## config.mk

```make
export PLATFORM = ihp-sg13g2
export DESIGN_NAME = cdb_arbiter
export DESIGN_NICKNAME = d
export VERILOG_FILES = /design/src/rtl/tomasulo_pkg.sv /design/src/rtl/cdb_src_fifo.sv /design/src/rtl/cdb_arbiter.sv
export SDC_FILE = /design/constraint.sdc
export NUM_CORES = 1
export LEC_CHECK = 0
export BUFFER_PORTS_ARGS = -buffer_cell sg13g2_buf_4
export CORE_MARGIN = 20
export CORE_UTILIZATION = 25
export DETAILED_ROUTE_END_ITERATION = 8
export PLACE_DENSITY = 0.51
export SYNTH_ARGS = -nofsm -noshare
export SYNTH_HDL_FRONTEND = slang
export SYNTH_SLANG_ARGS = --single-unit
```

## constraint.sdc

```tcl
create_clock -name CLK -period 1.59 [get_ports CLK]
set_input_delay 0.0795 -clock CLK [delete_from_list [all_inputs] [get_ports CLK]]
set_output_delay 0.0795 -clock CLK [all_outputs]
set_load 0.005 [all_outputs]
```

## src/rtl/tomasulo_pkg.sv

```systemverilog
// rtl/tomasulo_pkg.sv - shared widths, tags, entry type and age compare for the issue/return path
package tomasulo_pkg;

    localparam int TAG_W  = 3;
    localparam int DATA_W = 16;
    localparam int AGE_W  = 10;
    localparam int CDB_W  = TAG_W + DATA_W;

    localparam logic [TAG_W-1:0] TAG_NONE = 3'b000;
    localparam logic [TAG_W-1:0] TAG_RS1  = 3'd1;
    localparam logic [TAG_W-1:0] TAG_RS2  = 3'd2;
    localparam logic [TAG_W-1:0] TAG_RS3  = 3'd3;
    localparam logic [TAG_W-1:0] TAG_RS4  = 3'd4;

    typedef struct packed {
        logic [TAG_W-1:0]  tag;
        logic [DATA_W-1:0] data;
        logic [AGE_W-1:0]  age;
    } cdb_entry_t;

    // Issue counter wraps, so "older" is decided by the sign of the modular difference.
    function automatic logic age_older(input logic [AGE_W-1:0] a, input logic [AGE_W-1:0] b);
        logic [AGE_W-1:0] diff;
        diff = a - b;
        return diff[AGE_W-1];
    endfunction

endpackage

```

## src/rtl/cdb_src_fifo.sv

```systemverilog
// rtl/cdb_src_fifo.sv - per-source result FIFO holding {tag,data,age}
module cdb_src_fifo
    import tomasulo_pkg::*;
#(
    parameter int DEPTH = 2
) (
    input  logic       CLK,
    input  logic       CLR,
    input  logic       push,
    input  cdb_entry_t push_entry,
    input  logic       pop,
    output cdb_entry_t head,
    output logic       empty,
    output logic       full
);

    localparam int PW = $clog2(DEPTH);
    localparam logic [PW:0] CNT_FULL = (PW + 1)'(DEPTH);

    cdb_entry_t    mem [DEPTH];
    logic [PW-1:0] wr_ptr;
    logic [PW-1:0] rd_ptr;
    logic [PW:0]   count;
    logic          do_push;
    logic          do_pop;

    assign empty   = (count == '0);
    assign full    = (count == CNT_FULL);
    assign do_push = push && !full;
    assign do_pop  = pop && !empty;
    assign head    = mem[rd_ptr];

    always_ff @(posedge CLK or posedge CLR) begin
        if (CLR) begin
            wr_ptr <= '0;
            rd_ptr <= '0;
            count  <= '0;
        end else begin
            if (do_push) wr_ptr <= wr_ptr + 1'b1;
            if (do_pop)  rd_ptr <= rd_ptr + 1'b1;
            case ({do_push, do_pop})
                2'b10:   count <= count + 1'b1;
                2'b01:   count <= count - 1'b1;
                default: count <= count;
            endcase
        end
    end

    // Payload storage needs no reset; occupancy alone decides what is valid.
    always_ff @(posedge CLK) begin
        if (do_push) mem[wr_ptr] <= push_entry;
    end

endmodule

```

## src/rtl/cdb_arbiter.sv

```systemverilog
// rtl/cdb_arbiter.sv - buffers FU results and broadcasts the oldest one per cycle on the CDB
module cdb_arbiter
    import tomasulo_pkg::*;
#(
    parameter int N_SRC = 2,
    parameter int DEPTH = 2
) (
    input  logic                    CLK,
    input  logic                    CLR,
    input  logic [N_SRC-1:0]        req,
    input  logic [N_SRC*TAG_W-1:0]  req_tag,
    input  logic [N_SRC*DATA_W-1:0] req_data,
    input  logic [N_SRC*AGE_W-1:0]  req_age,
    output logic [N_SRC-1:0]        full,
    output logic [N_SRC-1:0]        conf,
    output logic [CDB_W-1:0]        CDB,
    output logic                    ovf
);

    logic [N_SRC-1:0] push;
    logic [N_SRC-1:0] drop;
    logic [N_SRC-1:0] pop;
    logic [N_SRC-1:0] empty;
    cdb_entry_t       head [N_SRC];

    logic             any_valid;
    logic [N_SRC-1:0] win_oh;
    cdb_entry_t       win_entry;

    for (genvar gi = 0; gi < N_SRC; gi++) begin : g_src
        cdb_entry_t in_entry;
        logic       tag_live;

        assign in_entry.tag  = req_tag[gi*TAG_W +: TAG_W];
        assign in_entry.data = req_data[gi*DATA_W +: DATA_W];
        assign in_entry.age  = req_age[gi*AGE_W +: AGE_W];
        assign tag_live      = (in_entry.tag != TAG_NONE);
        // full reflects occupancy before this edge's pop, so a same-edge pop never rescues a push.
        assign push[gi]      = req[gi] && tag_live && !full[gi];
        assign drop[gi]      = req[gi] && tag_live && full[gi];

        cdb_src_fifo #(.DEPTH(DEPTH)) u_fifo (
            .CLK        (CLK),
            .CLR        (CLR),
            .push       (push[gi]),
            .push_entry (in_entry),
            .pop        (pop[gi]),
            .head       (head[gi]),
            .empty      (empty[gi]),
            .full       (full[gi])
        );
    end

    // Strictly-older replacement while scanning upward keeps the lowest index on equal ages.
    always_comb begin
        any_valid = 1'b0;
        win_oh    = '0;
        win_entry = '0;
        for (int i = 0; i < N_SRC; i++) begin
            if (!empty[i] && (!any_valid || age_older(head[i].age, win_entry.age))) begin
                any_valid = 1'b1;
                win_oh    = '0;
                win_oh[i] = 1'b1;
                win_entry = head[i];
            end
        end
    end

    assign pop = win_oh;

    always_ff @(posedge CLK or posedge CLR) begin
        if (CLR) begin
            CDB  <= '0;
            conf <= '0;
            ovf  <= 1'b0;
        end else begin
            CDB  <= any_valid ? {win_entry.tag, win_entry.data} : '0;
            conf <= win_oh;
            ovf  <= ovf | (|drop);
        end
    end

endmodule
```

==> results of run 1 <==
power groups by stage:
stage	clock network (mW)	registers [mW]	logic (mW)
3_5_place_dp	0	8.27	5.69
2_1_floorplan	0	7.99	4.03
4_1_cts	4.42	8.23	6.22
6_report	4.34	8.19	6.35
3_3_place_gp	0	8.29	5.64
5_1_grt	4.60	8.36	6.94
registers in the layout, summed over array words and instances, names as in the netlist:
name	cells
g_src.u_fifo.wr_ptr	2
conf	2
ovf	1
g_src.u_fifo.rd_ptr	2
CDB	19
g_src.u_fifo.count	4
g_src.u_fifo.mem	116
stage by stage:
stage	total power, mW	setup TNS (ns)	area (sq um)
6_report	18.9	-4.59	17600
5_1_grt	19.9	-9.61	17600
4_1_cts	18.9	-5.17	17500
3_5_place_dp	14.0	-8.82	14800
3_3_place_gp	13.9	-8.43	14800
2_1_floorplan	12.0	-2.60	13100
area by class of cell:
class	count	area [sq um]
fill	2972	29900
sequential	146	7160
multi-input combinational	341	4730
timing repair buffer	262	3290
clock buffer	49	1500
tie	116	842
clock inverter	14	76.2
inverter	8	43.5
cells by family after synthesis:
kind of cell           share of synthesized area, %
AND/OR/NAND/NOR                                7.63
flip-flops                                     58.5
multiplexers                                   25.3
XOR/XNOR                                      0.832
AO/OA/AOI/OAI                                  4.69
buffers and inverters                          2.98
other                                        0.0594
cells in the final DEF, fill, tap and decap left out, types with 5 or more instances in the layout:
master | Yosys | layout
sg13g2_nor2b_1 | 10 | 8
sg13g2_a21o_1 | 6 | 6
sg13g2_buf_2 | 0 | 18
sg13g2_mux2_1 | 169 | 169
sg13g2_a221oi_1 | 5 | 5
sg13g2_nor2_1 | 12 | 12
sg13g2_nand2b_1 | 27 | 27
sg13g2_buf_16 | 0 | 17
sg13g2_nand2_1 | 30 | 30
sg13g2_buf_1 | 26 | 88
sg13g2_tiehi | 1 | 116
sg13g2_dlygate4sd3_1 | 0 | 58
sg13g2_nor3_1 | 5 | 5
sg13g2_buf_4 | 1 | 87
sg13g2_buf_8 | 5 | 43
sg13g2_a21oi_1 | 30 | 28
sg13g2_nand3_1 | 8 | 8
sg13g2_dfrbpq_1 | 146 | 144
sg13g2_inv_1 | 8 | 22
sg13g2_o21ai_1 | 10 | 10
routing by layer:
metal | vias up | track usage [%] | share of wire [%]
Metal1 | 2667 | - | -
Metal2 | 2026 | 11.4 | 53
Metal3 | 19 | 8.34 | 47
Metal4 | 0 | 0 | 0.46
Metal5 | - | 0 | 0
cells in the mapped netlist:
library cell	number	area share, %
sg13g2_a21o_1	6	0.62
sg13g2_a21oi_1	30	2.2
sg13g2_a21oi_2	2	0.24
sg13g2_a221oi_1	5	0.59
sg13g2_a22oi_1	3	0.27
sg13g2_and2_1	1	0.074
sg13g2_buf_1	26	1.5
sg13g2_buf_4	1	0.12
sg13g2_buf_8	5	0.97
sg13g2_dfrbpq_1	146	59
sg13g2_inv_1	8	0.36
sg13g2_mux2_1	169	25
sg13g2_mux2_2	1	0.16
sg13g2_nand2_1	30	1.8
sg13g2_nand2_2	1	0.089
sg13g2_nand2b_1	27	2.0
sg13g2_nand3_1	8	0.59
sg13g2_nand3b_1	1	0.10
sg13g2_nand4_1	1	0.089
sg13g2_nor2_1	12	0.71
sg13g2_nor2_2	1	0.089
sg13g2_nor2b_1	10	0.74
sg13g2_nor3_1	5	0.37
sg13g2_nor4_1	4	0.36
sg13g2_o21ai_1	10	0.74
sg13g2_or2_1	4	0.30
sg13g2_or3_1	2	0.21
sg13g2_or4_1	1	0.12
sg13g2_tiehi	1	0.059
sg13g2_xnor2_1	3	0.36
sg13g2_xor2_1	4	0.48
worst max-delay path by stage:
| stage | from | endpoint | slack (ns) | cells after the start |
|---|---|---|---|---|
| floorplan | g_src[1].u_fifo.rd_ptr$_DFFE_PP0P_ | CDB[10]$_DFF_PP0_ | -0.14 | 11 |
| global placement | g_src[1].u_fifo.rd_ptr$_DFFE_PP0P_ | CDB[2]$_DFF_PP0_ | -0.37 | 11 |
| detailed placement | g_src[1].u_fifo.rd_ptr$_DFFE_PP0P_ | CDB[2]$_DFF_PP0_ | -0.39 | 11 |
| CTS | g_src[1].u_fifo.rd_ptr$_DFFE_PP0P_ | CDB[4]$_DFF_PP0_ | -0.24 | 12 |
| global route | g_src[0].u_fifo.rd_ptr$_DFFE_PP0P_ | CDB[14]$_DFF_PP0_ | -0.41 | 13 |
| finish | g_src[0].u_fifo.rd_ptr$_DFFE_PP0P_ | CDB[5]$_DFF_PP0_ | -0.21 | 12 |
worst min-delay path, cell delays in order:
cell            delay (ns)
sg13g2_buf_4          0.05
sg13g2_nor2b_1        0.09
sg13g2_nand2_1        0.08
sg13g2_xnor2_1        0.07
timing repair:
| action | CTS | global route |
|---|---|---|
| pin swaps | 10 | 17 |
| hold buffers | 58 | 0 |
| endpoints found under the setup margin | 27 | 27 |
| resized for setup | 18 | 10 |
| setup buffers | 40 | 8 |
| hold endpoints to repair | 116 | 0 |
==> results.txt, run 1 <==
The run finished, with violations left. The final reports fail on max-fanout violations, negative setup slack. The sum of overflow across all layers after global routing came out at 0. The longest clock path from root to sink contains 3 buffers. The total setup violations reported at the end of the flow is 27. Compared with the post-synthesis result, the final layout area differs by 44.4%.

The combinational group share of total power is 33.6%. In the detailed route, the total length drawn on Metal4 is 113 microns. Across the routed clock network, the largest skew measured is 0.0182 ns. The utilization after layout came out at 37.1%.

Sequential cells account for 43.4% of the total power. The non-filler instance count after layout is 936. The fraction of power spent switching nets is 23.3%.

The switching power is 4.41 mW. The latest clock arrival within the worst-skew pair is 0.38 ns. The beginning of the worst hold path is req[1].

The routed length on Metal2 is 13,000 microns. After clock tree synthesis, the clock-pin slew on the worst setup and hold paths is 0.03 ns. The CTS tree is done. The die area is 0.0682 sq mm. The kind of cell adding the most delay to the critical path is simple AND/OR/NAND/NOR gates. The internal power came out at 14.5 mW. The count of buffers inserted at the top-level ports came out at 85. Sequential elements use 58.5% of the synthesized area. The flip-flop and latch count after synthesis came out at 146. The most numerous cell type found on the critical path is sg13g2_buf_8. The first-pass detailed-route iteration total came out at 4. The flop-to-flop setup slack is -0.21 ns. The signal on the critical path passes through buf_8, mux2_1, nor2b_2, nor4_2, a221oi_1, a221oi_1, or3_1, a21oi_2, nor2_2, buf_8, buf_8, mux2_1. CTS built an H-tree with a depth of 5.

The total number of vias is 4,712. Dividing the detail-routed via count by the number of cells gives 5.03. The worst hold slack after final layout came out at 0.0611 ns.

The placed wire-length estimate is 18,700 microns. The number of max-capacitance violations reported is 0. The slew at the pin with the worst max-slew slack is 0.267 ns. The TritonCTS sink count came out at 146. The data arrival time of the critical path came out at 2.05 ns. The post-synthesis cell area is 0.0122 sq mm. The clock buffer count from CTS is 49. The diode insertion count for antenna repair is 0.

The area of the placeable core came out at 0.0476 sq mm. From left edge to right edge, the die measures 261 microns. The element type at the critical path end is a register.

The worst stage delay on the critical path came out at 0.21 ns. Across all setup checks in the final design, the least slack found is -0.208 ns. The worst register-to-register path ends at CDB[5]$_DFF_PP0_.

Summed over all layers, the routed wires come to 24,700 microns. The share of total power dissipated in the clock network is 23.0%. The tightest slew margin relative to the limit is 89.3%. The final weighted congestion in routability-driven placement is 0.499. The number of DRC violations after detailed-routing iteration 0 is 171. In this run the clock root is driven by a sg13g2_buf_8. The cell count of the worst reg-to-reg path is 12. In the synthesized netlist, the number of instances is 528. Along the worst hold path, the cell count comes to 4. The starting utilization of the core area came out at 25.7%. The peak supply drop is 7580 uV. The worst register-to-register path begins at g_src[0].u_fifo.rd_ptr$_DFFE_PP0P_.

The number of nets at the end of the flow came out at 986. The wire length of the first global-routing pass came out at 37,400 microns. The number of buffer and inverter instances along the worst setup path came out at 3.

The worst-case hold path end point is g_src[1].u_fifo.wr_ptr$_DFFE_PP0P_. The max-fanout violation count came out at 1. The initial antenna violation count is 0. The portion of the clock cycle consumed by the worst path in the final layout is 113%. The maximum achievable frequency is 556 MHz.

Of all nets on the critical path, the largest fanout is 8. The kind of critical path is register to register. The tap cell count is 0. The via count of the first global-routing pass is 5,354.

The maximum number of pins on one net before global-route repair came out at 17. Setup repair after global routing could not meet its margin everywhere. The leakage component of the power is 2010 nW. The required time of the worst setup path came out at 1.84 ns. The amount of wire on Metal3 after detailed routing is 11,500 microns.

The remaining antenna violation count after routing is 0. The worst setup path is launched from a register. The yosys synthesis warning count is 1.

The number of different library cells used by synthesis comes to 31. The number of pins with negative max-slew slack in the final report came out at 0. Prior to clock tree synthesis, the placed netlist has a worst setup slack of -0.386 ns. The I/O pin count came out at 86. The final-report hold violation count came to 0. In this run the core area contains 57 standard-cell rows. From bottom edge to top edge, the die measures 261 microns.

The mean post-synth cell area is 23.1 sq um. The proportion of layout cells with a drive suffix above 1 came out at 19.0%. The overall fraction of global-route tracks in use is 4.86%. The final critical delay including setup and external delays came out at 1.80 ns. The routed wire length per instance came out at 26.3 microns. The post-placement cell count came out at 804. The slowest cell on the critical path is sg13g2_a221oi_1. The min-delay analysis places its worst path in the category primary input to register. The remaining design rule violation count is 0.

Dividing total power by cell area gives a power density of 1070 mW/mm^2.
(Power assumes the default switching activity.)
==> run 2, diff against run 1 <==
==> constraint.sdc (replaced) <==
create_clock -name CLK -period 1.59 [get_ports CLK]
set_input_delay 0.3975 -clock CLK [delete_from_list [all_inputs] [get_ports CLK]]
set_output_delay 0.3975 -clock CLK [all_outputs]
set_load 0.005 [all_outputs]
==> run 2 against run 1 <==
  * Critical path type unchanged
  * The run still ends with max-fanout violations, negative setup slack unresolved
  * Sequential share of layout area rose by 2.2 points
  * Total power fell by 0.98%
  * Fmax fell by 2.6%
==> results.txt, run 2 (same netlist as run 1, synthesis figures left out) <==
The run finished, with violations left. The checks that failed: max-fanout violations, negative setup slack. The largest buffer count on any clock path came out at 3 (unchanged). The maximum number of pins on one net before global-route repair is 17 (unchanged). The clock tree skew after final layout came to 0.00857 ns (-0.00967 ns). The clock input transition at the sequential cells of the worst setup and hold paths came out at 0.03 ns (about the same). The count of buffers inserted at the top-level ports came out at 85 (unchanged). The total number of H-tree levels is 5 (unchanged). The cell count of the worst reg-to-reg path came out at 13 (+1). The utilization after layout is 35.2% (-1.9 points).

The final design instance area without fill came to 0.0167 sq mm (-5.2%). The number of rows created at floorplan is 57 (unchanged). The tap cell count was 0 (unchanged). The power density of the placed cells was 1120 mW/mm^2 (+4.5%). Setup repair after global routing could not meet its margin everywhere.

The sum of overflow across all layers after global routing is 0 (unchanged). The flip-flop and latch area came out at 0.00716 sq mm (unchanged). The proportion of layout cells with a drive suffix above 1 is 20.4% (+1.4 points). The number of fillers in the final layout was 3,000 (+0.94%). The portion of the clock cycle consumed by the worst path in the final layout came out at 116% (+3.0 points). The maximum achievable frequency came out at 542 MHz (-2.6%). The max-fanout violation count was 1 (unchanged). The die boundary height came out at 261 microns (unchanged). The area overhead of the layout relative to synthesis came out at 36.9%. The number of DRC violations after detailed-routing iteration 0 is 143 (-16%). In this run the worst hold path is classified as primary input to register. The root buffer selected by CTS is sg13g2_buf_8.

The initial antenna violation count came out at 0 (unchanged). The die area is 0.0682 sq mm (unchanged). The final critical delay including setup and external delays was 1.85 ns (+0.0477 ns).

The overall fraction of global-route tracks in use came to 4.75% (-0.11 points). The slew at the pin with the worst max-slew slack is 0.447 ns (+0.180 ns). The mean number of vias per cell was 5.18 (+2.9%). The total wire length after detailed routing is 23,700 microns (-3.9%).

The remaining design rule violation count is 0 (unchanged). TritonCTS built the clock tree. The number of max-capacitance violations reported came out at 0 (unchanged). The required time of the worst setup path came out at 1.84 ns (about the same).

The library cells used most frequently in the layout, excluding fill and tap cells, are 169 x sg13g2_mux2_1, 144 x sg13g2_dfrbpq_1, 116 x sg13g2_tiehi. The peak supply drop came to 17,900 uV (+140%). The startpoint identified for the worst register-to-register timing path is g_src[0].u_fifo.rd_ptr$_DFFE_PP0P_. The maximum net fanout on the critical path was 8 (unchanged). The least setup slack across all paths after layout came out at -0.255 ns (-0.0477 ns). The first-pass detailed-route iteration total is 4 (unchanged). The data arrival time of the critical path is 2.09 ns (+0.04 ns).

The remaining antenna violation count after routing was 0 (unchanged). The most critical setup path has its endpoint at CDB[18]$_DFF_PP0_. The via count of the first global-routing pass came out at 5,169 (-3.5%). The number of pins with negative max-slew slack in the final report is 0 (unchanged). The worst hold slack after final layout came out at 0.222 ns (+0.161 ns). The worst setup path is of the register to register kind. The largest registers in the layout are g_src.u_fifo.mem x116, CDB x19, g_src.u_fifo.count x4. The final weighted congestion in routability-driven placement is 0.498 (-0.12%).

The placed wire-length estimate is 18,500 microns (-1.0%). Counting flops per register, the top entry is g_src.u_fifo.mem. The latest clock arrival within the worst-skew pair came out at 0.37 ns (about the same). The total number of vias is 4,512 (-4.2%). The routed wire length per instance is 27.2 microns (+3.3%).

The library cell used most frequently in the layout, excluding fill and tap cells, is sg13g2_mux2_1. The TritonCTS sink count came out at 146 (unchanged). The placed instance area is 0.0149 sq mm (+0.66%).

The diode insertion count for antenna repair is 0 (unchanged). The total setup violations reported at the end of the flow is 27 (unchanged). The I/O pin count came out at 86 (unchanged). The flop-to-flop setup slack came to -0.26 ns (-0.05 ns). The leakage component of the power came to 2050 nW (+2.3%). The number of nets at the end of the flow came to 921 (-6.6%).

The tightest slew margin relative to the limit is 82.2% (-7.2 points). The clock buffer count from CTS is 49 (unchanged). The endpoint identified for the worst register-to-register timing path is CDB[18]$_DFF_PP0_. The total area of multi-input combinational cells is 0.00472 sq mm (-0.23%).

The wire length of the first global-routing pass is 36,400 microns (-2.6%). The area of the placeable core came out at 0.0476 sq mm (unchanged). The starting utilization of the core area is 25.7% (unchanged). The element type at the critical path end is a register. The worst setup path is launched from a register. The width of the die came to 261 microns (unchanged). The critical path starts at g_src[0].u_fifo.rd_ptr$_DFFE_PP0P_. The number of flip-flops in the largest register is 116 (unchanged). The final-report hold violation count came out at 0 (unchanged).
==> run 2: how the worst min path moves through the flow <==
stage | from | endpoint | slack, ns | cells after the start
after floorplan | g_src[1].u_fifo.wr_ptr$_DFFE_PP0P_ | g_src[1].u_fifo.wr_ptr$_DFFE_PP0P_ | 0.27 | 1
after global placement | g_src[1].u_fifo.wr_ptr$_DFFE_PP0P_ | g_src[1].u_fifo.wr_ptr$_DFFE_PP0P_ | 0.28 | 1
after detailed placement | g_src[1].u_fifo.wr_ptr$_DFFE_PP0P_ | g_src[1].u_fifo.wr_ptr$_DFFE_PP0P_ | 0.29 | 1
after CTS | req_data[17] | g_src[1].u_fifo.mem[0][11]$_DFFE_PP_ | 0.19 | 2
after global routing | req_age[2] | g_src[0].u_fifo.mem[1][2]$_DFFE_PP_ | 0.17 | 2
final | req_age[2] | g_src[0].u_fifo.mem[1][2]$_DFFE_PP_ | 0.22 | 2
==> run 2: where the power goes <==
group	internal (mW)	total [mW]	switching [mW]
sequential	7.57	8.19	0.628
clock	3.01	4.33	1.32
combinational	3.79	6.17	2.39
==> run 2: repair_timing <==
action                                  in CTS  in global routing
setup buffers                                7                  4
endpoints found under the setup margin      28                 28
gates resized for setup                      9                  7
pin swaps                                   10                 11
hold buffers                                 0                  0
hold endpoints to repair                     0                  0
==> run 2: area by class of cell <==
cell class | count | share of cell area, %
clock buffer | 49 | 8.99
clock inverter | 14 | 0.456
inverter | 8 | 0.271
multi-input combinational | 341 | 28.2
sequential | 146 | 42.8
tie | 116 | 5.03
timing repair buffer | 197 | 14.2
==> run 2: worst max-delay path, cell delays in order, from the launching register on <==
cell and delay [ns]:
sg13g2_dfrbpq_2 0.19, sg13g2_buf_8 0.08, sg13g2_buf_4 0.09, sg13g2_mux2_1 0.16
sg13g2_nor2b_2 0.09, sg13g2_nor4_2 0.11, sg13g2_a221oi_1 0.14, sg13g2_a221oi_1 0.23
sg13g2_or3_1 0.15, sg13g2_a21oi_2 0.08, sg13g2_nor2_2 0.07, sg13g2_buf_8 0.10
sg13g2_buf_16 0.08, sg13g2_mux2_1 0.14
==> run 2: per-stage QoR <==
stage | setup WS (ns) | TNS, ns | cells | total power, mW
floorplan | -0.139 | -2.60 | 643 | 12.0
global placement | -0.282 | -6.28 | 798 | 14.1
detailed placement | -0.284 | -6.41 | 798 | 14.1
CTS | -0.228 | -5.04 | 868 | 18.8
global route | -0.354 | -8.53 | 871 | 19.7
finish | -0.255 | -5.96 | 871 | 18.7
==> run 2: per-layer routing <==
layer   track usage (%)  wire length [microns]  up-vias
Metal1                -                      -     2531
Metal2             10.9                  12300     1937
Metal3             8.32                  11200       44
Metal4                0                    208        0
Metal5                0                      0        -
